<file path="config.mk">
export PLATFORM = ihp-sg13g2
export DESIGN_NAME = s838_param_counter
export DESIGN_NICKNAME = d
export VERILOG_FILES = /design/src/rtl/s838_param_counter_pkg.sv /design/src/rtl/s838_param_counter_carry_group.sv /design/src/rtl/s838_param_counter.sv
export SDC_FILE = /design/constraint.sdc
export NUM_CORES = 1
export LEC_CHECK = 0
export BUFFER_PORTS_ARGS = -buffer_cell sg13g2_buf_2
export CORE_ASPECT_RATIO = 0.7
export CORE_MARGIN = 18
export CORE_UTILIZATION = 40
export DETAILED_ROUTE_END_ITERATION = 12
export SYNTH_ARGS = -nofsm -noshare
export SYNTH_HDL_FRONTEND = slang
export SYNTH_SLANG_ARGS = --single-unit
</file>
<file path="constraint.sdc">
create_clock -name i_ck -period 1.85 [get_ports i_ck]
set_input_delay 0.0925 -clock i_ck [delete_from_list [all_inputs] [get_ports i_ck]]
set_output_delay 0.0925 -clock i_ck [all_outputs]
set_load 0.01 [all_outputs]
</file>
<file path="src/rtl/s838_param_counter_pkg.sv">
// s838_pkg: shared defaults and direction encoding for the parameterised counter
package s838_pkg;
  localparam int DEF_WIDTH = 32;
  localparam int DEF_GROUP = 8;
  localparam logic UP = 1'b1;
  localparam logic DOWN = 1'b0;
endpackage

</file>
<file path="src/rtl/s838_param_counter_carry_group.sv">
// s838_carry_group: one GROUP-bit slice of the counter's carry-lookahead incrementer/decrementer
module s838_carry_group
  import s838_pkg::*;
#(
  parameter int GROUP = DEF_GROUP
) (
  input  logic [GROUP-1:0] i_bits,
  input  logic             i_up,
  input  logic             i_en,
  output logic             o_ones,
  output logic             o_zeros,
  output logic [GROUP-1:0] o_bits
);
  logic w_t;
  assign o_ones  = &i_bits;
  assign o_zeros = ~|i_bits;
  // i_en is the AND of every lower group's detect, so a bit toggles when all lower bits propagate
  always_comb begin
    o_bits = i_bits;
    w_t = i_en;
    for (int i = 0; i < GROUP; i++) begin
      o_bits[i] = i_bits[i] ^ w_t;
      w_t = w_t & ((i_up == UP) ? i_bits[i] : ~i_bits[i]);
    end
  end
endmodule

</file>
<file path="src/rtl/s838_param_counter.sv">
// s838_param_counter: cascadable up/down modulo or saturating counter with group carry-lookahead
module s838_param_counter
  import s838_pkg::*;
#(
  parameter int WIDTH = DEF_WIDTH,
  parameter int GROUP = DEF_GROUP,
  parameter bit SAT   = 1'b0
) (
  input  logic             i_ck,
  input  logic             i_clear,
  input  logic             i_en,
  input  logic             i_cin,
  input  logic             i_up,
  input  logic             i_load,
  input  logic [WIDTH-1:0] i_ld_val,
  input  logic [WIDTH-1:0] i_mod_val,
  output logic [WIDTH-1:0] o_count,
  output logic             o_cout,
  output logic             o_wrap
);
  localparam int NG = WIDTH / GROUP;
  logic [WIDTH-1:0] r_count, w_step_val, w_next;
  logic [NG-1:0]    w_gen;
  logic             w_step, w_term, r_wrap;
  assign w_gen[0] = 1'b1;
  genvar g;
  for (g = 0; g < NG; g++) begin : g_grp
    logic w_ones, w_zeros;
    s838_carry_group #(.GROUP(GROUP)) u_grp (
      .i_bits (r_count[g*GROUP +: GROUP]),
      .i_up   (i_up),
      .i_en   (w_gen[g]),
      .o_ones (w_ones),
      .o_zeros(w_zeros),
      .o_bits (w_step_val[g*GROUP +: GROUP])
    );
    if (g < NG - 1) begin : g_chain
      assign w_gen[g+1] = w_gen[g] & ((i_up == UP) ? w_ones : w_zeros);
    end
  end
  assign w_step = i_en & i_cin;
  assign w_term = (i_up == DOWN) ? (r_count == '0) : (r_count >= i_mod_val);
  assign o_cout = w_step & w_term;
  // saturating up at terminal lands on Mod_val, which also clamps a count above it
  always_comb begin
    w_next = w_term ? (SAT ? ((i_up == UP) ? i_mod_val : '0) : ((i_up == UP) ? '0 : i_mod_val)) : w_step_val;
  end
  always_ff @(posedge i_ck) begin
    r_count <= i_clear ? '0 : i_load ? i_ld_val : w_step ? w_next : r_count;
    r_wrap  <= ~i_clear & ~i_load & o_cout;
  end
  assign o_count = r_count;
  assign o_wrap  = r_wrap;
endmodule

</file>
## After elaboration in Yosys (flattened, before gate mapping)

Cells that the tools add are included.

| word-level totals | value |
|---|---|
| word-level logic and storage cells | 144 |
| output and inout bits | 34 |
| register bits | 33 |
| input port bits | 70 |

| operators by class | value |
|---|---|
| mux-type cells | 36 |
| $lt $le $gt $ge | 1 |
| bitwise gates (word level) | 94 |
| reductions and logical operators | 11 |

Operators with widths:

| operator | count |
|---|---|
| two-way mux 32 bit | 4 |
| bitwise AND 1 bit | 33 |
| greater-or-equal comparator 32 bit | 1 |
| logical NOT 32 bit | 1 |
| two-way mux 1 bit | 32 |
| bitwise XOR 1 bit | 31 |
| NOT 1 bit | 30 |
| AND reduction 8 bit | 3 |
| OR reduction 8 bit | 3 |
| logical NOT 1 bit | 3 |
| nonzero test 2 bit | 1 |

## Depth between registers and ports, before layout

Gate-level depths: netlist of the first run.

| logic depth | value |
|---|---|
| word-level depth | 16 |
| gate-level depth with buffers | 11 |
| depth with buffers taken out | 8 |

## Modules after synthesis

From an unflattened synthesis of the first run, not the netlist that was laid out.

| unflattened totals | value |
|---|---|
| cell total of the unflattened synthesis | 694 |
| area total of the unflattened synthesis | 8420.4 um2 |

By module, submodules not included:

| module | sequential area each (um2) | times used | area an instance (um2) | cells each |
|---|---|---|---|---|
| s838_param_counter | 1616.6 | 1 | 6635.2 | 550 |
| s838_carry_group | 0.0 | 4 | 446.3 | 36 |

## Worst setup path before layout of the first run

OpenSTA, ideal clock, no wires.

| timing | value |
|---|---|
| kind | register to register |
| from | register r_count[28] (netlist: o_count[28]) |
| to | register r_count[22] (netlist: o_count[22]) |
| data required time | 1.722 ns |
| library setup time | 0.128 ns |
| stages on the path, launching flop included | 12 |
| clock period less this slack | 1.596 ns |
| arrival time | 1.468 ns |
| path slack | 0.254 ns |
| path buffers | 3 |
| cells stage by stage | dfrbpq_1 -> buf_2 -> xnor2_1 -> and3_1 -> nand4_1 -> nor4_1 -> nand2b_1 -> a221oi_1 -> buf_2 -> buf_2 -> a221oi_1 -> nor4_2 |

| between the ends | value |
|---|---|
| cells in the longest elaborated chain, start to end | 5 |
| elaborated cells on any way between the ends | 6 |
| classes of those cells | 1 x order compare; 4 x mux; 1 x reduce/logical |

Ends and longest elaborated chain:

| what | RTL line | RTL |
|---|---|---|
| start, declared | s838_param_counter.sv:22 | `logic [WIDTH-1:0] r_count, w_step_val, w_next;` |
| start signal, assigned | s838_param_counter.sv:49 | `r_count <= i_clear ? '0 : i_load ? i_ld_val : w_step ? w_next : r_count;` |
| greater-or-equal comparator 32 bit / logical NOT 32 bit (equally long branches) | s838_param_counter.sv:42 | `assign w_term = (i_up == DOWN) ? (r_count == '0) : (r_count >= i_mod_val);` |
| two-way mux 1 bit * | s838_param_counter.sv:42 |  |
| two-way mux 32 bit * | s838_param_counter.sv:46 | `w_next = w_term ? (SAT ? ((i_up == UP) ? i_mod_val : '0) : ((i_up == UP) ? '0 : i_mod_val)) : w_step_val;` |
| two-way mux 32 bit * (2 in a row) | s838_param_counter.sv:49 |  |

Mark *: on every way between the ends. The rest lies on a longest branch, timed or not. The select of a mux whose other input is x is not followed.
A chain may end at the register's enable or synchronous reset.

## Worst setup path after layout of the first run

| timing | value |
|---|---|
| from | register r_count[30] (netlist: o_count[30]) |
| to | output o_cout |

| between the ends | value |
|---|---|
| cells in the longest elaborated chain, start to end | 3 |
| elaborated cells on any way between the ends | 4 |
| classes of those cells | 1 x order compare; 1 x mux; 1 x bitwise; 1 x reduce/logical |

Ends and longest elaborated chain:

| what | RTL line | RTL |
|---|---|---|
| greater-or-equal comparator 32 bit / logical NOT 32 bit (equally long branches) | s838_param_counter.sv:42 |  |
| two-way mux 1 bit * | s838_param_counter.sv:42 |  |
| bitwise AND 1 bit * | s838_param_counter.sv:43 | `assign o_cout = w_step & w_term;` |
| end, declared | s838_param_counter.sv:18 | `output logic o_cout,` |

Mark *: on every way between the ends. The rest lies on a longest branch, timed or not.

==> run_results.csv, run 1 <==
group,metric,value,unit
outcome,run_status,"complete, no violations",
route,drt_wl_total,19.0,mm
floorplan,tap_cells,0,
setup_path,reg2reg_setup_slack,0.04,ns
finish,layout-drive-gt1-share,20.4,%
route,final_antenna_net_count,0,
floorplan,die_y,144,um
setup_path,worst_r2r_path_depth,11,
clocking,tritoncts,"built",
setup_path,worst_setup_path_startpoint,"o_count[30]$_SDFFE_PP0P_",
timing,finalClockSkew,0.00330,ns
timing,pins_over_their_fanout_limit,0,
finish,nFillCells,1003,
floorplan,initial_standard_cell_utilization_of_the_core,41.0,%
finish,final_nets,787,
placed_design,numPortBuffers,103,
timing,final.period_utilization,98.6,%
clocking,htree_num_levels,3,
logic_synthesis,synth.avg_cell_area,12.5,sq um
grt,grt_start_max_net_pins,9,
route,remaining_drc_errors,0,
clocking,insertion_delay,0.18,ns
finish,final_core_density,51.7,%
setup_path,crit_end,"o_cout",
logic_synthesis,synthSimpleGateAreaFrac,36.3,%
run,timing.max_cap.violations,0,
logic_synthesis,post_synth_num_cell_types,34,
logic_synthesis,postSynth.topFlopCell,"dfrbpq_1",
logic_synthesis,synth_xor_area_share,9.76,%
setup_path,timing.critical_path.required,1.76,ns
logic_synthesis,synth-seq-cells,33,
logic_synthesis,post_synthesis_cell_count,537,
power,cellLeakagePower,0.527,uW
setup_path,worstSetupStartpointType,"flip-flop",
setup_path,biggest_fanout_along_the_worst_timing_path,5,
finish,area_delta_synth_final,25.9,%
route,routed_via_density,6.07,
floorplan,die_x,191,um
timing,maxClockFrequency,548,MHz
logic_synthesis,number_of_synthesis_warnings,1,
power,report.power.total,2220,uW
power,power_density,263,nW/um^2
finish,antenna_cells,0,
route,vias,4385,
clocking,tritoncts.num_buffers,9,
clocking,clock_tree.root_cell,"buf_8",
grt,global_route_usage_over_all_layers,9.21,%
timing,final-max-slew-violation-count,0,
timing,final.min_clock_period,1.82,ns
logic_synthesis,ys_top_cells_by_count,"47 x a21oi_1, 40 x nor2b_1, 38 x buf_1, 38 x nand3_1, 33 x dfrbpq_1",
logic_synthesis,post_synth_instance_area,6690,sq um
logic_synthesis,netlist.top_cell.by_area,"dfrbpq_1",
logic_synthesis,synth.area.mux_share,0.813,%
clocking,clockBufferDepth,2,
logic_synthesis,yosysSeqAreaShare,24.2,%
grt,number_of_global_route_vias_before_repair,4433,
timing,final_layout_setup_total_negative_slack,0,ns
grt,first_pass_grt_wire_length,29.4,mm
setup_path,timing.rr.start,"o_count[30]$_SDFFE_PP0P_",
timing,final_hold_viol_count,0,
logic_synthesis,synth_compound_gate_area_share,19.4,%
logic_synthesis,synthTopCellsByArea,"dfrbpq_1 24%, a21oi_1 6.4%, a221oi_1 6.3%, xnor2_1 5.9%, nor2b_1 5.4%",
setup_path,rr_endpoint,"o_count[22]$_SDFFE_PP0P_",
timing,rsz0062_at_grt,"true",
floorplan,die-area,27500,sq um
grt,grt-ovfl-total,0,
clocking,clock_sink_count,33,
setup_path,critical_path.endpoint_type,"output port",
hold_path,timing.hold.worst.class,"input pin to flip-flop",
route,route.detailed.wl_per_inst,26.3,um
floorplan,core-area,16300,sq um
setup_path,arrival,1.73,ns
clocking,cts_hold_buffers,0,
logic_synthesis,synthDominantCellAreaShare,24.2,%
route,detailed_routing_iteration_count_for_the_pre_antenna_repair_pass,5,
placed_design,dp.final_hpwl,15.6,mm
timing,least_margin_pin_slew,0.366,ns
timing,setup_violations,0,
floorplan,floorplan.rows,28,
setup_path,crit_type,"flip-flop to output port",
timing,max_slew_margin,85.4,%
grt,antenna_found_initial,0,
logic_synthesis,synthMostInstantiatedCell,"a21oi_1",
placed_design,gp_routability_congestion,0.522,
clocking,path_clk_slew,0.03,ns
power,vdd.ir_drop.worst,3430,uV
route,iteration_0_drc_count_of_the_detailed_router,264,
floorplan,top_level_ports,104,
logic_synthesis,synth_comb_area_leader,"simple AND/OR/NAND/NOR gates",
==> layout by cell type (no fill, tap or decap), drive strengths merged, types with 18 or more instances in the layout <==
cell type / count
nor2: 26
nand2b: 30
nor2b: 40
a21oi: 48
inv: 23
nand3: 38
nor3: 29
dfrbpq: 33
o21ai: 24
nor4: 23
xor2: 18
xnor2: 27
tiehi: 33
buf: 207
a221oi: 29
nand2: 32
==> metal layers <==
metal	global-route usage, %	wire, um
Metal5	0	0
Metal4	0	635
Metal3	16.4	9420
Metal2	20.9	8920
==> kinds of logic (layout without fill, tap and decap cells) <==
group / Yosys count / after routing
DFF: 33 / 33
and+or+nand+nor: 259 / 259
xor gates and xnor gates: 45 / 45
muxes: 3 / 3
buffers and inverters: 77 / 230
AOI/OAI and AO/OA: 119 / 119
other: 1 / 33
==> state kept, by name (all words and copies together), names as in the netlist <==
signal / count
o_count: 32
o_wrap: 1
==> per-stage QoR <==
stage / hold WS, ns / worst slack, ns / cell area, sq um / instances
final: 0.0945 / 0.0260 / 8420 / 722
after global routing: 0.0909 / -0.0973 / 8420 / 722
after CTS: 0.0833 / 0.000781 / 8280 / 716
after detailed placement: 0.276 / -0.0487 / 7960 / 695
after global placement: 0.277 / 0.0587 / 7960 / 695
after floorplan: 0.205 / 0.254 / 6920 / 569
==> area by class of cell <==
type | instances | area, sq um | share of cell area (%)
Clock buffer | 9 | 212 | 2.52
Clock inverter | 7 | 38.1 | 0.452
Inverter | 16 | 87.1 | 1.03
Multi-Input combinational cell | 426 | 4500 | 53.4
Sequential cell | 33 | 1630 | 19.3
Tie cell | 33 | 240 | 2.84
Timing Repair Buffer | 198 | 1720 | 20.4
==> worst min-delay path by stage <==
stage            startpoint                  endpoint  cells after the start
4_1_cts         i_ld_val[6]   o_count[6]$_SDFFE_PP0P_                      3
3_3_place_gp    i_ld_val[4]   o_count[4]$_SDFFE_PP0P_                      3
5_1_grt        i_ld_val[31]  o_count[31]$_SDFFE_PP0P_                      3
6_report        i_ld_val[6]   o_count[6]$_SDFFE_PP0P_                      3
3_5_place_dp    i_ld_val[6]   o_count[6]$_SDFFE_PP0P_                      3
2_1_floorplan  i_ld_val[15]  o_count[15]$_SDFFE_PP0P_                      2
==> what timing repair did <==
item,in CTS,in global routing
cloned,0,0
setup buffers,5,7
pin swaps,4,12
endpoints found under the setup margin,11,30
resized for setup,6,19
hold endpoints to repair,0,0
==> worst max-delay path: stages (launching register included) <==
cell and delay [ns]:
dfrbpq_2 0.18, nor2b_2 0.09, nor4_2 0.18, nand4_1 0.23, buf_2 0.15, nor4_2 0.15
nand2b_1 0.11, a221oi_1 0.12, buf_2 0.13, buf_8 0.08, nor2_2 0.04, buf_2 0.09
==> where the power goes <==
group,switching (uW),internal [uW]
Sequential,39.1,1020
Combinational,298,253
Clock,237,368
Total,574,1650
Power figures use the tool's default switching activity.
==> run 2, diff against run 1 <==
--- a/config.mk
+++ b/config.mk
@@ -10,6 +10,7 @@
 export CORE_MARGIN = 18
 export CORE_UTILIZATION = 40
 export DETAILED_ROUTE_END_ITERATION = 12
+export SETUP_SLACK_MARGIN = 0.3
 export SYNTH_ARGS = -nofsm -noshare
 export SYNTH_HDL_FRONTEND = slang
 export SYNTH_SLANG_ARGS = --single-unit
==> run 2 against run 1 <==
Net effect: clock-buffer cell count unchanged; global-route usage increased by 0.067 points; hold slack improved by 0.0082 ns; clock power increased by 0.8%; final cell count increased by 0.83%; sequential power about the same; sequential share of layout area decreased by 0.45 points; worst setup slack improved by 0.023 ns; total power increased by 1.8%; critical path type is now flip-flop to flip-flop; largest power group unchanged.
==> run_results.csv, run 2 (synthesis results as in run 1) <==
group,metric,value,unit
outcome,run_status,"complete, no violations",
timing,max_slew_margin,85.2,%
clocking,clock_tree.root_cell,"buf_8",
floorplan,die-area,27500,sq um
hold_path,timing.hold.worst.class,"input pin to flip-flop",
setup_path,crit_type,"flip-flop to flip-flop",
route,detailed_routing_iteration_count_for_the_pre_antenna_repair_pass,5,
timing,final-max-slew-violation-count,0,
setup_path,critical_path.endpoint_type,"flip-flop",
grt,antenna_found_initial,0,
power,comb_power_share,25.8,%
timing,final.period_utilization,97.3,%
timing,least_margin_pin_slew,0.372,ns
clocking,clock_sink_count,33,
hold_path,worstHoldPathCells,3,
clocking,tritoncts,"built",
placed_design,placedCellCount,685,
clocking,htree_num_levels,3,
power,power_density,261,nW/um^2
placed_design,dp.final_hpwl,15.2,mm
finish,final_nets,793,
grt,first_pass_grt_wire_length,29.7,mm
clocking,cts_hold_buffers,0,
finish,final_core_density,53.2,%
power,p_switching,590,uW
timing,final_critical_path_setup_slack,0.0492,ns
finish,nFillCells,1010,
finish,mostFrequentLayoutCells,"120 x buf_2, 74 x buf_1, 45 x a21oi_1",
timing,maxClockFrequency,555,MHz
route,iteration_0_drc_count_of_the_detailed_router,326,
floorplan,initial_standard_cell_utilization_of_the_core,41.0,%
setup_path,worstSetupStartpointType,"flip-flop",
power,vdd.ir_drop.worst,4050,uV
clocking,tritoncts.num_buffers,9,
power,total_internal_power,1670,uW
route,drt_wl_total,19.4,mm
finish,final_cells,728,
timing,pins_over_their_fanout_limit,0,
power,power_frac_seq,47.2,%
finish,max_reg_flops,32,
placed_design,gp_routability_congestion,0.541,
route,routed_via_density,6.10,
setup_path,biggest_fanout_along_the_worst_timing_path,5,
finish,stdcell_area,8670,sq um
setup_path,arrival,1.85,ns
timing,rsz0062_at_grt,"true",
placed_design,place_ws,0.0311,ns
power,clock_power_share,27.0,%
route,final_antenna_net_count,0,
floorplan,die_y,144,um
timing,final_hold_viol_count,0,
setup_path,worst_r2r_path_depth,13,
finish,layout-drive-gt1-share,24.5,%
placed_design,placed_cell_area,7870,sq um
finish,leading_cell_type_in_the_layout_fill_and_taps_excluded,"buf_2",
run,timing.max_cap.violations,0,
timing,hold_slack,0.103,ns
route,remaining_drc_errors,0,
grt,global_route_usage_over_all_layers,9.28,%
clocking,clockBufferDepth,2,
floorplan,top_level_ports,104,
grt,number_of_global_route_vias_before_repair,4515,
setup_path,timing.critical_path.required,1.90,ns
floorplan,floorplan.rows,28,
power,swShare,26.1,%
clocking,insertion_delay,0.18,ns
floorplan,tap_cells,0,
route,route.detailed.wl_per_inst,26.7,um
finish,area_delta_synth_final,29.6,%
finish,antenna_cells,0,
timing,final.min_clock_period,1.80,ns
timing,finalClockSkew,0.00409,ns
clocking,path_clk_slew,0.03,ns
floorplan,core-area,16300,sq um
placed_design,numPortBuffers,103,
timing,setup_violations,0,
route,vias,4444,
grt,grt-ovfl-total,0,
floorplan,die_x,191,um
grt,grt_start_max_net_pins,9,
power,cellLeakagePower,0.512,uW
## run 2: cell count changes in the layout (fill, tap and decap cells not counted), sizes merged
cell	before	now
buf	207	213
## run 2: power groups by stage
stage	Sequential (uW)	Combinational, uW	Clock, uW
2_1_floorplan	1060	352	0
3_3_place_gp	1070	506	0
3_5_place_dp	1070	516	0
4_1_cts	1060	550	621
5_1_grt	1070	639	658
6_report	1070	583	610
## run 2: worst max-delay path, stage by stage, from the launching register on
cell	delay, ns
dfrbpq_2	0.19
nor2b_2	0.09
nor4_2	0.15
nand4_1	0.18
buf_2	0.13
nor4_2	0.14
nand2b_1	0.11
a221oi_1	0.11
buf_1	0.11
buf_1	0.08
buf_2	0.09
buf_8	0.08
a221oi_1	0.14
nor3_1	0.07
## run 2: cell type report
cell class	instances	area, sq um	share of cell area [%]
timing repair buffer	204	1890	21.8
inverter	16	87.1	1.00
multi-input combinational	426	4570	52.7
clock buffer	9	212	2.45
clock inverter	7	38.1	0.439
tie	33	240	2.76
sequential	33	1640	18.9
## run 2: timing repair
item / in CTS / in global routing
setup buffers: 21 / 6
setup endpoints to repair: 34 / 34
pin swaps: 28 / 23
gates cloned: 0 / 0
resized for setup: 36 / 25
## run 2: per-stage QoR
stage / setup TNS [ns] / power, uW
floorplan: 0 / 1410
global route: -0.780 / 2370
global placement: 0 / 1570
detailed placement: 0 / 1580
finish: 0 / 2260
CTS: 0 / 2230
## run 2: path summary, 6_finish.rpt
check	start	end	slack, ns
min reg2reg	o_count[3]$_SDFFE_PP0P_	o_count[3]$_SDFFE_PP0P_	0.43
max	o_count[30]$_SDFFE_PP0P_	o_count[11]$_SDFFE_PP0P_	0.05
min	i_ld_val[6]	o_count[6]$_SDFFE_PP0P_	0.10
max reg2reg	o_count[30]$_SDFFE_PP0P_	o_count[11]$_SDFFE_PP0P_	0.05
## run 2: per-layer routing
| layer | vias to the layer above | share of wire (%) | routed length (um) | track usage, % |
|---|---|---|---|---|
| Metal1 | 2261 | - | - | - |
| Metal2 | 2033 | 48 | 9240 | 21.2 |
| Metal3 | 146 | 48 | 9410 | 16.4 |
| Metal4 | 4 | 3.9 | 752 | 0 |
| Metal5 | - | 0.057 | 11 | 0 |
==> run 3, diff against run 2 <==
--- a/config.mk
+++ b/config.mk
@@ -6,7 +6,7 @@
 export NUM_CORES = 1
 export LEC_CHECK = 0
 export BUFFER_PORTS_ARGS = -buffer_cell sg13g2_buf_2
-export CORE_ASPECT_RATIO = 0.7
+export CORE_ASPECT_RATIO = 0.9
 export CORE_MARGIN = 18
 export CORE_UTILIZATION = 40
 export DETAILED_ROUTE_END_ITERATION = 12
==> run 3 against run 2 <==
Net effect: die area fell by 0.50%; worst setup slack improved by 0.011 ns; routed wire length fell by 2.7%; critical path type unchanged; largest cell class unchanged; largest power group unchanged.
==> run_results.csv, run 3 (synthesis results as in run 1) <==
group,metric,value,unit
outcome,run_status,"complete, no violations",
timing,hold_slack,0.0469,ns
finish,antenna_cells,0,
power,power_density,239,nW/um^2
setup_path,worst_setup_path_startpoint,"o_count[30]$_SDFFE_PP0P_",
setup_path,worstSetupStartpointType,"flip-flop",
setup_path,critical_path.endpoint_type,"flip-flop",
timing,pins_over_their_fanout_limit,0,
finish,mostFrequentLayoutCells,"120 x buf_2, 77 x buf_1, 46 x a21oi_1",
setup_path,cpPeakStageDelay,0.21,ns
setup_path,crit_type,"flip-flop to flip-flop",
grt,number_of_global_route_vias_before_repair,4442,
floorplan,die_y,159,um
route,remaining_drc_errors,0,
finish,layout-drive-gt1-share,23.1,%
route,final_antenna_net_count,0,
route,routed_via_density,6.14,
power,cellLeakagePower,0.528,uW
setup_path,critPathSlowestCell,"nand4_1",
timing,maxClockFrequency,559,MHz
clocking,htree_num_levels,3,
grt,global_route_usage_over_all_layers,9.23,%
hold_path,timing.hold.worst.class,"input pin to flip-flop",
clocking,cts_hold_buffers,0,
setup_path,path_buf_inv,4,
setup_path,arrival,1.90,ns
clocking,clock_tree.root_cell,"buf_4",
timing,final.period_utilization,96.8,%
setup_path,biggest_fanout_along_the_worst_timing_path,4,
setup_path,critical_path.cell_chain,"nor2b_2 > nor4_2 > nand4_1 > buf_2 > nor4_2 > nand2b_1 > a221oi_1 > buf_2 > buf_8 > buf_1 > a221oi_1 > nor4_2",
setup_path,rr_endpoint,"o_count[23]$_SDFFE_PP0P_",
setup_path,timing.rr.start,"o_count[30]$_SDFFE_PP0P_",
floorplan,floorplan.rows,32,
timing,finalClockSkew,0.0123,ns
floorplan,core-area,16400,sq um
power,report.power.total,2020,uW
placed_design,numPortBuffers,103,
grt,grt_start_max_net_pins,9,
clocking,insertion_delay,0.24,ns
setup_path,crit_end,"o_count[23]$_SDFFE_PP0P_",
route,iteration_0_drc_count_of_the_detailed_router,297,
route,drt_wl_total,18.9,mm
finish,final_core_density,51.5,%
timing,final-max-slew-violation-count,0,
placed_design,placed_cell_area,7900,sq um
power,vdd.ir_drop.worst,4080,uV
finish,final_nets,793,
floorplan,die-area,27300,sq um
setup_path,worst_r2r_path_depth,12,
clocking,tritoncts.num_buffers,9,
timing,final_hold_viol_count,0,
floorplan,initial_standard_cell_utilization_of_the_core,40.7,%
setup_path,timing.critical_path.required,1.96,ns
clocking,clockBufferDepth,2,
hold_path,worstHoldPathCells,2,
timing,final_layout_setup_total_negative_slack,0,ns
finish,area_delta_synth_final,26.4,%
setup_path,reg2reg_setup_slack,0.06,ns
route,vias,4470,
clocking,tritoncts,"built",
timing,final.min_clock_period,1.79,ns
timing,max_slew_margin,85.2,%
finish,max_reg_flops,32,
setup_path,worst_path_dominant_cell_family,"simple AND/OR/NAND/NOR gates",
grt,first_pass_grt_wire_length,29.2,mm
floorplan,tap_cells,0,
run,timing.max_cap.violations,0,
placed_design,dp.final_hpwl,15.3,mm
placed_design,gp_routability_congestion,0.509,
clocking,clock_sink_count,33,
grt,antenna_found_initial,0,
route,route.detailed.wl_per_inst,25.9,um
floorplan,top_level_ports,104,
setup_path,path_common_cell,"nor4_2",
grt,grt-ovfl-total,0,
timing,rsz0062_at_grt,"true",
route,detailed_routing_iteration_count_for_the_pre_antenna_repair_pass,5,
finish,stdcell_area,8460,sq um
setup_path,worst-path-stages,12,
finish,leading_cell_type_in_the_layout_fill_and_taps_excluded,"buf_2",
timing,setup_violations,0,
floorplan,die_x,172,um
clocking,path_clk_slew,0.05,ns
timing,least_margin_pin_slew,0.371,ns
## run 3: cell types whose count changed in the layout (fill, tap and decap cells not counted), moves of 3 or more
cell / before / now
buf_1: 74 / 77
buf_4: 2 / 11
buf_8: 15 / 5
nor2b_1: 32 / 37
nor2b_2: 8 / 3
nor4_1: 11 / 14
nor4_2: 12 / 9
## run 3: repair_timing
item / CTS / global route
resized for setup: 26 / 19
pin swaps: 14 / 27
setup endpoints to repair: 34 / 34
setup buffers: 13 / 9
cloned: 0 / 0
## run 3: routing by layer
layer	track usage, %	vias up	wire length, um
Metal5	0	-	28
Metal4	0.240	4	1060
Metal3	14.8	203	8400
Metal2	22.5	2009	9390
Metal1	-	2254	-
## run 3: per-stage QoR
step	instances	setup slack, ns
after floorplan	569	0.304
final	728	0.0600
after global routing	728	-0.0157
after global placement	690	0.111
after CTS	719	0.102
after detailed placement	690	-0.0112
## run 3: layout make-up
class                      count  area, sq um
multi-input combinational    426         4530
sequential                    33         1640
clock buffer                   9          131
clock inverter                 7         38.1
tie                           33          240
fill                        1037         7970
timing repair buffer         204         1790
inverter                      16         87.1
## run 3: worst min path at each step
stage,startpoint,to,slack (ns)
final,i_clear,o_count[2]$_SDFFE_PP0P_,0.05
after global routing,i_clear,o_count[2]$_SDFFE_PP0P_,0.03
after CTS,i_ld_val[25],o_count[25]$_SDFFE_PP0P_,0.03
after detailed placement,i_ld_val[25],o_count[25]$_SDFFE_PP0P_,0.28
after global placement,i_ld_val[4],o_count[4]$_SDFFE_PP0P_,0.28
after floorplan,i_ld_val[15],o_count[15]$_SDFFE_PP0P_,0.21
## run 3: power by group
part | internal, uW | switching, uW
clock network | 190 | 208
logic | 259 | 302
registers | 1020 | 40.1
total | 1470 | 550
